[config.mk]
export PLATFORM = asap7
export DESIGN_NAME = dm_store_buf
export DESIGN_NICKNAME = d
export VERILOG_FILES = /design/src/rtl/dm_store_buf_pkg.sv /design/src/rtl/dm_store_buf_fifo.sv /design/src/rtl/dm_store_buf.sv
export SDC_FILE = /design/constraint.sdc
export NUM_CORES = 1
export LEC_CHECK = 0
export BUFFER_PORTS_ARGS = -buffer_cell BUFx2_ASAP7_75t_R
export CAP_MARGIN = 25
export CORE_ASPECT_RATIO = 0.8
export CORE_MARGIN = 1
export CORE_UTILIZATION = 45
export CORNER = WC
export CTS_BUF_LIST = BUFx2_ASAP7_75t_R
export DETAILED_ROUTE_END_ITERATION = 16
export PLACE_DENSITY = 0.68
export RECOVER_POWER = 25
export SETUP_SLACK_MARGIN = 10.0
export SYNTH_ARGS = -nofsm -noshare
export SYNTH_HDL_FRONTEND = slang
export SYNTH_HIERARCHICAL = 1
export SYNTH_MINIMUM_KEEP_SIZE = 0
export SYNTH_SLANG_ARGS = --single-unit
export TNS_END_PERCENT = 30
[constraint.sdc]
# times in ps, capacitances in fF
create_clock -name clk -period 1110 [get_ports clk]
set_input_delay 166.5 -clock clk [delete_from_list [all_inputs] [get_ports clk]]
set_output_delay 166.5 -clock clk [all_outputs]
set_load 5 [all_outputs]
[src/rtl/dm_store_buf_pkg.sv]
// Store-op encodings, buffered entry layout and the store alignment helpers.
// The load extender and the control decoder import the same package.
package dm_store_buf_pkg;

    localparam logic [1:0] ST_NONE = 2'b00;
    localparam logic [1:0] ST_B    = 2'b01;
    localparam logic [1:0] ST_H    = 2'b10;
    localparam logic [1:0] ST_W    = 2'b11;

    // One buffered store: word address, byte lanes and lane-replicated data.
    typedef struct packed {
        logic [29:0] waddr;
        logic [3:0]  be;
        logic [31:0] wdata;
    } st_entry_t;

    // Returns {be, wdata}. Data is replicated across lanes so the memory
    // only needs the byte enables to pick the right bytes.
    function automatic logic [35:0] st_align(input logic [1:0]  op,
                                             input logic [1:0]  addr,
                                             input logic [31:0] data);
        logic [3:0]  be;
        logic [31:0] wdata;
        be    = 4'b0000;
        wdata = 32'h0;
        case (op)
            ST_B: begin
                be    = 4'b0001 << addr;
                wdata = {4{data[7:0]}};
            end
            ST_H: begin
                be    = addr[1] ? 4'b1100 : 4'b0011;
                wdata = {2{data[15:0]}};
            end
            ST_W: begin
                be    = 4'b1111;
                wdata = data;
            end
            default: begin
                be    = 4'b0000;
                wdata = 32'h0;
            end
        endcase
        return {be, wdata};
    endfunction

    // Halfwords need an even address, words a word-aligned one.
    function automatic logic st_misaligned(input logic [1:0] op,
                                           input logic [1:0] addr);
        return ((op == ST_H) && addr[0]) || ((op == ST_W) && (addr != 2'b00));
    endfunction

endpackage

[src/rtl/dm_store_buf_fifo.sv]
// Small store FIFO with async reset. Entries are plain registers so the
// hazard comparators can see every slot's address and occupancy at once.
module store_fifo
    import dm_store_buf_pkg::*;
#(
    parameter int DEPTH = 2
) (
    input  logic                   clk,
    input  logic                   reset,
    input  logic                   push,
    input  st_entry_t              push_entry,
    input  logic                   pop,
    output st_entry_t              head,
    output logic                   full,
    output logic                   empty,
    output logic [DEPTH-1:0]       entry_valid,
    output logic [DEPTH-1:0][29:0] entry_waddr
);

    localparam int PW = $clog2(DEPTH);
    localparam logic [PW:0] FULL_CNT = DEPTH[PW:0];

    st_entry_t     mem_reg [DEPTH];
    logic [PW-1:0] rd_ptr_reg;
    logic [PW-1:0] wr_ptr_reg;
    logic [PW:0]   count_reg;

    // Pointers wrap naturally since DEPTH is a power of two.
    always_ff @(posedge clk or posedge reset) begin
        if (reset) begin
            rd_ptr_reg <= '0;
            wr_ptr_reg <= '0;
            count_reg  <= '0;
        end else begin
            if (push) wr_ptr_reg <= wr_ptr_reg + 1'b1;
            if (pop)  rd_ptr_reg <= rd_ptr_reg + 1'b1;
            case ({push, pop})
                2'b10:   count_reg <= count_reg + 1'b1;
                2'b01:   count_reg <= count_reg - 1'b1;
                default: count_reg <= count_reg;
            endcase
        end
    end

    genvar gi;
    generate
        for (gi = 0; gi < DEPTH; gi++) begin : g_slot
            logic [PW-1:0] offset;

            // Each slot captures the incoming entry when the write pointer is on it.
            always_ff @(posedge clk or posedge reset) begin
                if (reset) begin
                    mem_reg[gi] <= '0;
                end else if (push && (wr_ptr_reg == PW'(gi))) begin
                    mem_reg[gi] <= push_entry;
                end
            end

            // A slot is occupied if it lies within count positions of the head.
            assign offset          = PW'(gi) - rd_ptr_reg;
            assign entry_valid[gi] = ({1'b0, offset} < count_reg);
            assign entry_waddr[gi] = mem_reg[gi].waddr;
        end
    endgenerate

    assign head  = mem_reg[rd_ptr_reg];
    assign full  = (count_reg == FULL_CNT);
    assign empty = (count_reg == '0);

endmodule

[src/rtl/dm_store_buf.sv]
// Store buffer: aligns sb/sh/sw requests, flags misaligned stores, queues
// them for the memory port and reports loads hitting a pending store.
module dm_store_buf
    import dm_store_buf_pkg::*;
#(
    parameter int DEPTH = 2
) (
    input  logic        clk,
    input  logic        reset,
    input  logic        st_valid,
    input  logic [1:0]  st_op,
    input  logic [31:0] st_addr,
    input  logic [31:0] st_data,
    output logic        st_ready,
    output logic        st_exc,
    input  logic        ld_valid,
    input  logic [31:0] ld_addr,
    output logic        ld_hazard,
    output logic        mem_wvalid,
    output logic [31:0] mem_addr,
    output logic [3:0]  mem_be,
    output logic [31:0] mem_wdata,
    input  logic        mem_wready,
    output logic        busy
);

    logic                   push;
    logic                   pop;
    logic                   full;
    logic                   empty;
    logic [35:0]            aligned;
    st_entry_t              push_entry;
    st_entry_t              head;
    logic [DEPTH-1:0]       entry_valid;
    logic [DEPTH-1:0][29:0] entry_waddr;
    logic [DEPTH-1:0]       hit;
    logic                   unused_ld_bits;

    // Hazard compares are word-granular, so the load byte offset is irrelevant.
    assign unused_ld_bits = &{1'b0, ld_addr[1:0]};

    assign st_exc   = st_valid && st_misaligned(st_op, st_addr[1:0]);
    assign st_ready = !full;
    assign push     = st_valid && (st_op != ST_NONE) && !st_exc && st_ready;
    assign pop      = mem_wvalid && mem_wready;

    assign aligned    = st_align(st_op, st_addr[1:0], st_data);
    assign push_entry = '{waddr: st_addr[31:2], be: aligned[35:32], wdata: aligned[31:0]};

    store_fifo #(
        .DEPTH(DEPTH)
    ) u_fifo (
        .clk         (clk),
        .reset       (reset),
        .push        (push),
        .push_entry  (push_entry),
        .pop         (pop),
        .head        (head),
        .full        (full),
        .empty       (empty),
        .entry_valid (entry_valid),
        .entry_waddr (entry_waddr)
    );

    assign mem_wvalid = !empty;
    assign busy       = !empty;
    assign mem_addr   = {head.waddr, 2'b00};
    assign mem_be     = head.be;
    assign mem_wdata  = head.wdata;

    genvar gi;
    generate
        for (gi = 0; gi < DEPTH; gi++) begin : g_hit
            assign hit[gi] = entry_valid[gi] && (entry_waddr[gi] == ld_addr[31:2]);
        end
    endgenerate

    assign ld_hazard = ld_valid && (|hit);

endmodule

* After elaboration in Yosys (flattened, before gate mapping)
Index checks and enable logic that the tools add are counted.
** Storage, ports and cells
- Flip-flop bits (word level) :: 136
- Input bits :: 103
- Output and inout port bits :: 73
- Word-level logic and storage cells :: 57
** Cells by class
- Add/sub/neg operators :: 6
- Magnitude comparators :: 3
- Equal/unequal tests :: 8
- Shifts and indexed selects :: 1
- Mux-type cells :: 7
- Bitwise gates (word level) :: 2
- Reductions and logical operators :: 21
** Operators by type and width (number)
- $mux W66 :: 3
- $pmux W32 S3 :: 1
- $eq A30 B30 Y1 :: 2
- $logic_and A1 B1 Y1 :: 12
- $pmux W4 S3 :: 1
- $eq A2 B2 Y1 const B :: 4
- $reduce_bool A2 Y1 :: 3
- $eq A2 B1 Y1 const B :: 2
- $lt A1 B2 Y1 :: 2
- $mux W4 :: 1
- $pmux W2 S2 :: 1
- $shl A1 B2 Y4 const A :: 1
- $logic_not A1 Y1 :: 3
- $add A1 B1 Y1 const B :: 2
- $add A2 B1 Y2 const B :: 1
- $ge A2 B2 Y1 const B :: 1
- $logic_not A2 Y1 :: 1
- $not A1 Y2 :: 1
- $reduce_or A2 Y1 :: 1
- $sub A1 B1 Y1 const A :: 2
- $sub A2 B1 Y2 const B :: 1
- $logic_or A1 B1 Y1 :: 1
- $not A1 Y1 :: 1

* Logic depth before layout (Yosys ltp)
Gate-level depths: netlist of run 1.
- Word-level depth :: 9
- Mapped depth :: 10
- Mapped depth without buffers :: 7

* Cells and area by module
Netlist of run 1, hierarchy kept.
** Modules (own cells, without submodules)
- store_fifo :: instances 1, cells an instance 762, area an instance 104.699 um^2
- dm_store_buf :: instances 1, cells an instance 204, area an instance 21.258 um^2

* Least setup slack after synthesis of run 1
OpenSTA, ideal clock, no wires.
- Kind :: input to output
- Start point :: input ld_addr[26]
- End point :: output ld_hazard
- Arrival :: 472.2 ps
- Data required time :: 943.5 ps
- Slack :: 471.3 ps
- Cell stages on the path :: 6
- Buffers on the path :: 0
- Cells stage by stage :: XOR2x2 OR4x1 OR4x1 OR4x1 OA33x2 NOR2x2
** Between the ends
- Cells in the longest elaborated chain, start to end :: 4
- Elaborated cells on any way between the ends :: 6
- Classes of those cells :: eq/ne (2); reduce/logical (4)
** RTL lines
- start: declaration :: RTL line dm_store_buf.sv:17 : input logic [31:0] ld_addr,
- $eq A30 B30 Y1 :: RTL line dm_store_buf.sv:74 : assign hit[gi] = entry_valid[gi] && (entry_waddr[gi] == ld_addr[31:2]);
- $logic_and A1 B1 Y1 :: RTL line dm_store_buf.sv:74
- $reduce_or A2 Y1 (*) :: RTL line dm_store_buf.sv:78 : assign ld_hazard = ld_valid && (|hit);
- $logic_and A1 B1 Y1 (*) :: RTL line dm_store_buf.sv:78
- end: declaration :: RTL line dm_store_buf.sv:18 : output logic ld_hazard,
Every way passes the cells marked *; elsewhere a longest branch is shown, timed or not.

* Worst setup path after layout of run 1
- Start point :: register u_fifo.rd_ptr_reg
- End point :: output mem_wdata[5]
** Between the ends
- Cells in the longest elaborated chain, start to end :: 4
** RTL lines
- start: declaration :: RTL line dm_store_buf_fifo.sv:24 : logic [PW-1:0] rd_ptr_reg;
- start signal: assignment :: RTL line dm_store_buf_fifo.sv:36 : if (pop) rd_ptr_reg <= rd_ptr_reg + 1'b1;
- $not A1 Y2 (implied by the code) :: RTL line dm_store_buf_fifo.sv:66 : assign head = mem_reg[rd_ptr_reg];
- $mux W66 (implied by the code) (3 in a row) :: RTL line dm_store_buf_fifo.sv:66
- end: declaration :: RTL line dm_store_buf.sv:22 : output logic [31:0] mem_wdata,
Every way passes these cells. The select of a mux whose other input is x is not followed.

==> results of run 1 <==
## logic make-up (layout without fill, tap and decap cells)
kind of cell	after synthesis	after routing	share of synthesized area [%]
AO/OA/AOI/OAI	283	283	24.1
buffers and inverters	258	350	12.6
AND/OR/NAND/NOR	253	253	18.0
flip-flops	136	136	40.9
XOR/XNOR	34	34	4.34
other	2	138	0.0695
## power groups by stage
stage | clock network (W) | registers, W | logic (W)
after floorplan | 0 | 0.000239 | 0.000390
after CTS | 0.0000662 | 0.000240 | 0.000438
after global placement | 0 | 0.000242 | 0.000435
final | 0.0000657 | 0.000240 | 0.000438
after global routing | 0.0000697 | 0.000244 | 0.000457
after detailed placement | 0 | 0.000243 | 0.000437
## routing by layer
layer	share of wire [%]	vias up
M7	0	-
M3	46	616
M4	10	127
M5	4.8	0
M6	0	0
M2	39	5146
M1	-	3397
## metrics by stage
step | worst slack, ps | utilization, %
6_report | 286 | 51.3
5_1_grt | 249 | 51.3
4_1_cts | 281 | 51.0
3_5_place_dp | 291 | 50.1
3_3_place_gp | 291 | 50.1
2_1_floorplan | 296 | -
## synth_stat cells
master | count | area, um2
AND2x2 | 21 | 1.84
AND3x1 | 9 | 0.787
AND4x1 | 2 | 0.204
AO211x2 | 1 | 0.233
AO21x1 | 31 | 2.71
AO221x1 | 2 | 0.292
AO222x2 | 1 | 0.175
AO22x1 | 32 | 4.20
BUFx12f | 1 | 0.262
BUFx2 | 100 | 7.29
BUFx3 | 15 | 1.31
BUFx4f | 3 | 0.350
BUFx6f | 5 | 0.729
DFFASRHQNx1 | 136 | 51.6
INVx1 | 133 | 5.82
INVx4 | 1 | 0.0875
NAND2x1 | 133 | 11.6
NAND2x2 | 1 | 0.146
NOR2x2 | 2 | 0.292
OA21x2 | 198 | 20.2
OA33x2 | 1 | 0.146
OAI21x1 | 4 | 0.467
OAI22x1 | 13 | 1.90
OR2x2 | 1 | 0.0875
OR3x1 | 66 | 5.77
OR4x1 | 14 | 1.43
OR5x1 | 3 | 0.350
OR5x2 | 1 | 0.131
TIEHIx1 | 1 | 0.0437
TIELOx1 | 1 | 0.0437
XNOR2x2 | 4 | 0.642
XOR2x1 | 1 | 0.175
XOR2x2 | 29 | 4.65
## cell type report
cell class	instances	share of cell area, %
clock inverters	14	0.884
clock buffers	18	0.925
well taps	110	2.26
tie cells	138	4.25
inverters	134	4.16
multi-input cells	570	41.2
flip-flops and latches	136	36.3
repair buffers	184	9.98
## worst paths after layout
path,startpoint,endpoint,depth (start not counted)
max,u_fifo/rd_ptr_reg$_DFFE_PP0P_,mem_wdata[5],4
min,st_addr[15],u_fifo/entry_waddr[13]$_DFFE_PP0P_,2
max reg2reg,u_fifo/count_reg[1]$_DFFE_PP0P_,u_fifo/entry_waddr[32]$_DFFE_PP0P_,8
min reg2reg,u_fifo/mem_reg[84]$_DFFE_PP0P_,u_fifo/mem_reg[84]$_DFFE_PP0P_,2
max in group asynchronous,reset,u_fifo/entry_waddr[32]$_DFFE_PP0P_,3
min in group asynchronous,reset,u_fifo/mem_reg[68]$_DFFE_PP0P_,2
## worst max-delay path: cells and delay by family (launching register included)
family,cells,cell delay [ps]
flip-flops,1,105
buffers and inverters,3,329
AO/OA/AOI/OAI,1,75
==> impl_metrics.tcl, run 1 <==
set metrics [dict create \
    outcome "finished with violations" \
    violations "max-capacitance violations, max-slew violations" \
    drive_above_1_share_pct 39.9 \
    critPathMaxStageDelay_ps 151 \
    hold_ws_ps 54.9 \
    cpMaxStageDelayCell "BUFx3" \
    final_area_um2 142 \
    reg2reg_slack_ps 382 \
    grt_setup_unrepaired "false" \
    vias 9286 \
    final_common_cell "OA21x2" \
    routed_via_density 7.12 \
    area_growth_pct 12.7 \
    grtUsagem3_pct 18.7 \
    power.internal_w 0.000424 \
    syn_inst 966 \
    layout_common_cells "198 x OA21x2, 195 x BUFx2, 136 x DFFASRHQNx1, 136 x TIEHIx1" \
    multiInputGateArea_um2 58.5 \
    io_pins 176 \
    switching_share_pct 42.9 \
    hpwl_um 2070 \
    largest_reg_flops 72 \
    wl_um 2920 \
    dp.cells 1270 \
    synth.avg_cell_area_um2 0.130 \
    final.min_clock_period_ps 824 \
    cts_tree "built" \
    numCtsBuffers 17 \
    fp.dieW_um 20.7 \
    vdd_drop_max_mv 1.57 \
    seqPwrFrac_pct 32.3 \
    nFillCells 1601 \
    crit_chain "BUFx5, BUFx3, OA21x2, BUFx2" \
    p_clk_share_pct 8.8 \
    clk_latency_ps 130 \
    regArea_um2 51.6 \
    clkSinkCount 136 \
    clockBufferDepth 2 \
    crit_arrival_ps 657 \
    worst_ep_required_time_ps 944 \
    netSwitchingPower_w 0.000319 \
    crit_type "flip-flop to primary output" \
    initial_utilization_pct 45.5 \
    worst_slew_pin_slew_ps 779 \
    num_rows 55 \
    grt.total_usage_pct 9.91 \
    grt_max_degree 87 \
    crit_path_end_kind "primary output" \
    powerDensity_nw_per_um2 5250 \
    ctsResizeCount 0 \
    min_path_type "input pin to flip-flop" \
    ant_nets 0 \
    wl_m2_um 1140 \
    clk_pin_slew_worst_paths_ps 69 \
    die_area_um2 351 \
    cp_max_fo 86 \
    fp.dieH_um 17.0 \
    grt_pass1_vias 8282 \
    h-tree-depth 4 \
    slew_headroom_pct -143 \
    crit_path_start_kind "flip-flop" \
    route.detailed.drc 0 \
    p_comb_share_pct 58.9 \
    timing.final.crit_share_pct 74.2 \
    total_power_w 0.000744 \
    routed-wl-m4_um 291 \
    drv_slew 139 \
    grt_util_m2_pct 23.9 \
    leakagePower_nw 1260 \
    yosys_warnings 33 \
    cts_setup_buffers 0 \
    grt_pass1_wl_um 4360 \
    layout.cells.non_filler 1304 \
    ys_types 33 \
    wire_per_inst_um 2.24 \
    grtUsagem4_pct 3.06 \
    overflow 0 \
    port_buffers 171 \
    dr.pass1.iters 4 \
    core_region_area_um2 277 \
    placed_area_um2 139 \
    syn-cell-area_um2 126 \
    ys_seq_area_share_pct 40.9 \
    grt_busiest_layer "M2" \
    detail_route.iter0.violations 154 \
    fmax_mhz 1210 \
    antennaDiodeCount 0 \
    m3_length_um 1350 \
    nNetsFinal 1284 \
    fin_worst_skew_ps 11.4 \
    cts_root_buf "BUFx2" \
    maxCapViolCount 1 \
    cts_hold_buf 0 \
    setup_viol 0 \
    finalHoldViolations 0 \
    place.gp.congestion 0.579 \
    ys_seq_elements 136 \
    tns_ps 0 \
]
Note: power is estimated with default switching activity, not from simulation.
==> run 2, diff against run 1 <==
- PLACE_DENSITY: 0.68 -> 0.7
- clock period: 1110 -> 701 ps (I/O delays scaled with it)
==> impl_metrics.tcl, run 2 (synthesis results as in run 1) <==
set metrics [dict create \
    worst_ep_required_time_ps 596 \
    vdd_drop_max_mv 2.80 \
    fmax_mhz 1440 \
    crit_chain "INVx2, XOR2x2, OR4x1, OR4x1, OR4x1, OA33x2, NOR2x2, BUFx6f" \
    grt_setup_unrepaired "true" \
    finalHoldViolations 0 \
    area_growth_pct 14.6 \
    cts_root_buf "BUFx2" \
    wl_um 2940 \
    fp.dieH_um 17.0 \
    timing.final.crit_share_pct 99.0 \
    h-tree-depth 4 \
    wire_per_inst_um 2.19 \
    powerDensity_nw_per_um2 8170 \
    clockBufferDepth 2 \
    place.gp.congestion 0.580 \
    cp_max_fo 2 \
    port_buffers 171 \
    grt_pass1_wl_um 4450 \
    clkSinkCount 136 \
    outcome "finished with violations" \
    drive_above_1_share_pct 42.3 \
    die_area_um2 351 \
    core_region_area_um2 277 \
    crit_arrival_ps 589 \
    grt_pass1_vias 8513 \
    critPathMaxStageDelay_ps 108 \
    crit_path_end_kind "primary output" \
    grt.total_usage_pct 10.1 \
    nNetsFinal 1323 \
    leakagePower_nw 1290 \
    tns_ps 0 \
    initial_utilization_pct 45.5 \
    clk_latency_ps 129 \
    clk_pin_slew_worst_paths_ps 64 \
    detail_route.iter0.violations 228 \
    cpMaxStageDelayCell "DFFASRHQNx1" \
    multiInputGateArea_um2 58.5 \
    maxCapViolCount 0 \
    placed_area_um2 139 \
    final_util_pct 52.2 \
    num_rows 55 \
    crit_path_start_kind "flip-flop" \
    vias 9379 \
    antennaDiodeCount 0 \
    min_from "st_addr[21]" \
    routed_via_density 6.98 \
    r2r-start "u_fifo/count_reg[1]$_DFFE_PP0P_" \
    drv_slew 93 \
    final.min_clock_period_ps 694 \
    largest_reg_flops 72 \
    regArea_um2 51.6 \
    route.detailed.drc 0 \
    cpMostUsedCell "OR4x1" \
    violations "max-slew violations" \
    final_area_um2 144 \
    fin_worst_skew_ps 11.9 \
    min_path_type "input pin to flip-flop" \
    crit_type "flip-flop to primary output" \
    hpwl_um 2060 \
    numCtsBuffers 17 \
    worst_slew_pin_slew_ps 627 \
    setup_viol 0 \
    nFillCells 1534 \
    cp-startpoint "u_fifo/entry_waddr[43]$_DFFE_PP0P_" \
    total_power_w 0.00118 \
    overflow 0 \
    grt_max_degree 93 \
    hold_ws_ps 24.7 \
    ant_nets 0 \
    layout_common_cells "232 x BUFx2, 198 x OA21x2, 136 x DFFASRHQNx1, 136 x TIEHIx1, 133 x NAND2x1" \
    final_common_cell "BUFx2" \
    io_pins 176 \
    cts_tree "built" \
    fp.dieW_um 20.7 \
    dr.pass1.iters 3 \
    slew_headroom_pct -96.0 \
]
==> run 2: critical path: cells and delay by family (launching register included) <==
family | cells | cell delay (ps)
AO/OA/AOI/OAI | 1 | 69
XOR/XNOR | 1 | 42
buffers and inverters | 2 | 50
flip-flops | 1 | 108
AND/OR/NAND/NOR | 4 | 187
==> run 2: area by class of cell <==
type / count / share of cell area (%)
tap: 110 / 2.22
sequential: 136 / 35.7
clock inverter: 13 / 0.677
inverter: 134 / 4.15
timing repair buffer: 223 / 11.6
multi-input combinational: 570 / 40.5
tie: 138 / 4.18
clock buffer: 19 / 0.960
==> run 2: worst paths after layout <==
kind                                                 endpoint  slack (ps)  cells past startpoint
max reg2reg                u_fifo/entry_waddr[28]$_DFFE_PP0P_          99                      8
max in group asynchronous     u_fifo/count_reg[1]$_DFFE_PP0P_         301                      3
min in group asynchronous  u_fifo/entry_waddr[54]$_DFFE_PP0P_         132                      2
max                                                 ld_hazard           7                      8
min reg2reg                    u_fifo/mem_reg[27]$_DFFE_PP0P_         104                      2
min                        u_fifo/entry_waddr[19]$_DFFE_PP0P_          25                      3
==> run 2: repair_timing <==
action / in CTS / in global routing
setup buffers: 6 / 2
hold endpoints to repair: 25 / 5
pin swaps: 8 / 4
hold buffers: 25 / 5
resized for setup: 6 / 2
setup endpoints to repair: 1 / 1
==> run 2: routing by layer <==
| layer | track usage, % | vias up | wire [um] |
|---|---|---|---|
| M3 | 19.1 | 622 | 1370 |
| M7 | 0 | - | 0 |
| M6 | 0 | 0 | 0 |
| M2 | 24.5 | 5161 | 1140 |
| M5 | 3.03 | 0 | 122 |
| M4 | 3.21 | 121 | 309 |
| M1 | - | 3475 | - |
==> run 2: report_power, final <==
group | internal (W) | total (W) | leakage, nW | switching (W)
Sequential | 0.000322 | 0.000381 | 360 | 0.0000580
Clock | 0.0000276 | 0.0000965 | 32.4 | 0.0000689
Combinational | 0.000323 | 0.000701 | 894 | 0.000378
==> run 2: stage by stage <==
| stage | cells | setup WS, ps |
|---|---|---|
| floorplan | 1102 | 142 |
| global placement | 1273 | 101 |
| detailed placement | 1273 | 102 |
| CTS | 1336 | -1.60 |
| global route | 1343 | -23.8 |
| finish | 1343 | 7.22 |
==> run 3, diff against run 2 <==
- BUFFER_PORTS_ARGS: -buffer_cell BUFx2_ASAP7_75t_R -> -buffer_cell BUFx3_ASAP7_75t_R
- CAP_MARGIN: 25 -> 15
- SETUP_SLACK_MARGIN: 10.0 -> default
==> impl_metrics.tcl, run 3 (synthesis results as in run 1) <==
set metrics [dict create \
    outcome "finished with violations" \
    violations "max-slew violations" \
    vdd_drop_max_mv 2.29 \
    nNetsFinal 1329 \
    cp-startpoint "u_fifo/entry_waddr[55]$_DFFE_PP0P_" \
    netSwitchingPower_w 0.000509 \
    total_power_w 0.00121 \
    finalHoldViolations 0 \
    cpMaxStageDelayCell "DFFASRHQNx1" \
    fp.dieH_um 17.0 \
    setup_viol 0 \
    final_area_um2 147 \
    vias 9440 \
    nFillCells 1571 \
    cts_tree "built" \
    leakagePower_nw 1380 \
    clkSinkCount 136 \
    p_clk_share_pct 8.0 \
    initial_utilization_pct 45.5 \
    final.min_clock_period_ps 696 \
    port_buffers 171 \
    dr.pass1.iters 4 \
    reg2regPathDepth 8 \
    setup.worst_path.end "ld_hazard" \
    maxCapViolCount 0 \
    area_growth_pct 17.0 \
    crit_chain "INVx2, INVx1, AO22x1, OR4x1, OR5x2, OA33x2, NOR2x2, BUFx6f" \
    io_pins 176 \
    clockBufferDepth 2 \
    grt_setup_unrepaired "true" \
    overflow 0 \
    cts_root_buf "BUFx2" \
    worst_ep_required_time_ps 596 \
    worst_slack_ps 4.72 \
    num_rows 55 \
    drive_above_1_share_pct 42.6 \
    h-tree-depth 4 \
    detail_route.iter0.violations 233 \
    place.gp.congestion 0.599 \
    rr_endpoint "u_fifo/entry_waddr[14]$_DFFE_PP0P_" \
    grt_max_degree 98 \
    final_common_cell "OA21x2" \
    antennaDiodeCount 0 \
    p_comb_share_pct 60.5 \
    largest_reg_flops 72 \
    grt.total_usage_pct 10.2 \
    core_region_area_um2 277 \
    worst_slew_pin_slew_ps 379 \
    seqPwrFrac_pct 31.4 \
    routed_via_density 7.00 \
    crit_type "flip-flop to primary output" \
    hpwl_um 2100 \
    fp.dieW_um 20.7 \
    grt_pass1_wl_um 4500 \
    numCtsBuffers 17 \
    hold_ws_ps 18.9 \
    route.detailed.drc 0 \
    powerDensity_nw_per_um2 8220 \
    switching_share_pct 42.0 \
    crit_path_end_kind "primary output" \
    layout_common_cells "198 x OA21x2, 171 x BUFx3, 136 x DFFASRHQNx1, 136 x TIEHIx1, 133 x NAND2x1" \
    crit_path_start_kind "flip-flop" \
    clk_pin_slew_worst_paths_ps 66 \
    reg2reg_slack_ps 111 \
    grt_pass1_vias 8706 \
    critPathMaxStageDelay_ps 103 \
    timing.final.crit_share_pct 99.3 \
    power.internal_w 0.000701 \
    wl_um 2970 \
    cp_max_fo 3 \
    r2r-start "u_fifo/count_reg[1]$_DFFE_PP0P_" \
    fin_worst_skew_ps 13.4 \
    wire_per_inst_um 2.20 \
    slew_headroom_pct -18.5 \
    preCtsSetupSlack_ps 103 \
    path_buf_inv 3 \
    clk_latency_ps 132 \
    cp_top_family "simple AND/OR/NAND/NOR gates" \
    min_path_type "input pin to flip-flop" \
    drv_slew 55 \
    ant_nets 0 \
    fmax_mhz 1440 \
    crit_arrival_ps 591 \
    die_area_um2 351 \
    cp_num_cells 8 \
    placed_area_um2 142 \
]
run 3: cell count changes in the layout (fill, tap and decap cells not counted), sizes merged:
cell	change
INV	+1
BUF	+5
run 3: layout make-up:
cell class                 count  area [um2]  area share [%]
multi-input combinational    570        58.5            39.7
sequential                   136        51.6            35.0
timing repair buffer         229        19.7            13.4
inverter                     134        6.05            4.10
tie                          138        6.04            4.09
tap                          110        3.21            2.18
clock buffer                  18        1.31           0.890
clock inverter                14        1.05           0.712
run 3: stage by stage:
stage                     utilization [%]  TNS, ps  instances
after floorplan                         -        0       1102
after global placement               51.3        0       1274
after detailed placement             51.3        0       1274
after CTS                            53.2    -3.33       1344
after global routing                 53.3    -21.4       1349
final                                53.3        0       1349
run 3: power by group through the flow:
stage | Sequential, W | Combinational, W | Clock (W)
final | 0.000381 | 0.000734 | 0.0000971
after global routing | 0.000386 | 0.000764 | 0.000103
after CTS | 0.000380 | 0.000732 | 0.0000982
after detailed placement | 0.000387 | 0.000721 | 0
after global placement | 0.000386 | 0.000717 | 0
after floorplan | 0.000378 | 0.000616 | 0
run 3: timing repair:
item,in CTS,in global routing
resized for setup,6,1
hold endpoints to repair,30,10
setup buffers,8,4
hold buffers,30,1
pin swaps,8,3
setup endpoints to repair,1,1
run 3: layer usage:
metal / global-route usage (%) / share of wire, % / wire [um] / vias to the layer above
M6: 0 / 0 / 0 / 0
M7: 0 / 0 / 0 / -
M4: 3.32 / 10 / 297 / 125
M1: - / - / - / 3487
M2: 24.6 / 40 / 1180 / 5218
M5: 3.06 / 4.1 / 123 / 0
M3: 19.4 / 46 / 1370 / 610
run 3: worst min path at each step:
stage	startpoint	endpoint	slack, ps	cells after the start
after floorplan	u_fifo/mem_reg[79]$_DFFE_PP0P_	u_fifo/mem_reg[79]$_DFFE_PP0P_	101	2
after global placement	u_fifo/mem_reg[68]$_DFFE_PP0P_	u_fifo/mem_reg[68]$_DFFE_PP0P_	104	2
after detailed placement	u_fifo/mem_reg[87]$_DFFE_PP0P_	u_fifo/mem_reg[87]$_DFFE_PP0P_	104	2
after CTS	reset	u_fifo/entry_waddr[54]$_DFFE_PP0P_	6	2
after global routing	st_addr[23]	u_fifo/entry_waddr[21]$_DFFE_PP0P_	6	3
final	st_addr[21]	u_fifo/entry_waddr[19]$_DFFE_PP0P_	19	3
run 3: worst register-to-register path: stages (launching register included):
cell and delay, ps:
DFFASRHQNx1 124, INVx1 40, AND2x2 41, INVx1 21, AND4x1 101, NAND2x2 82
BUFx6f 79, NAND2x1 41, OA21x2 35
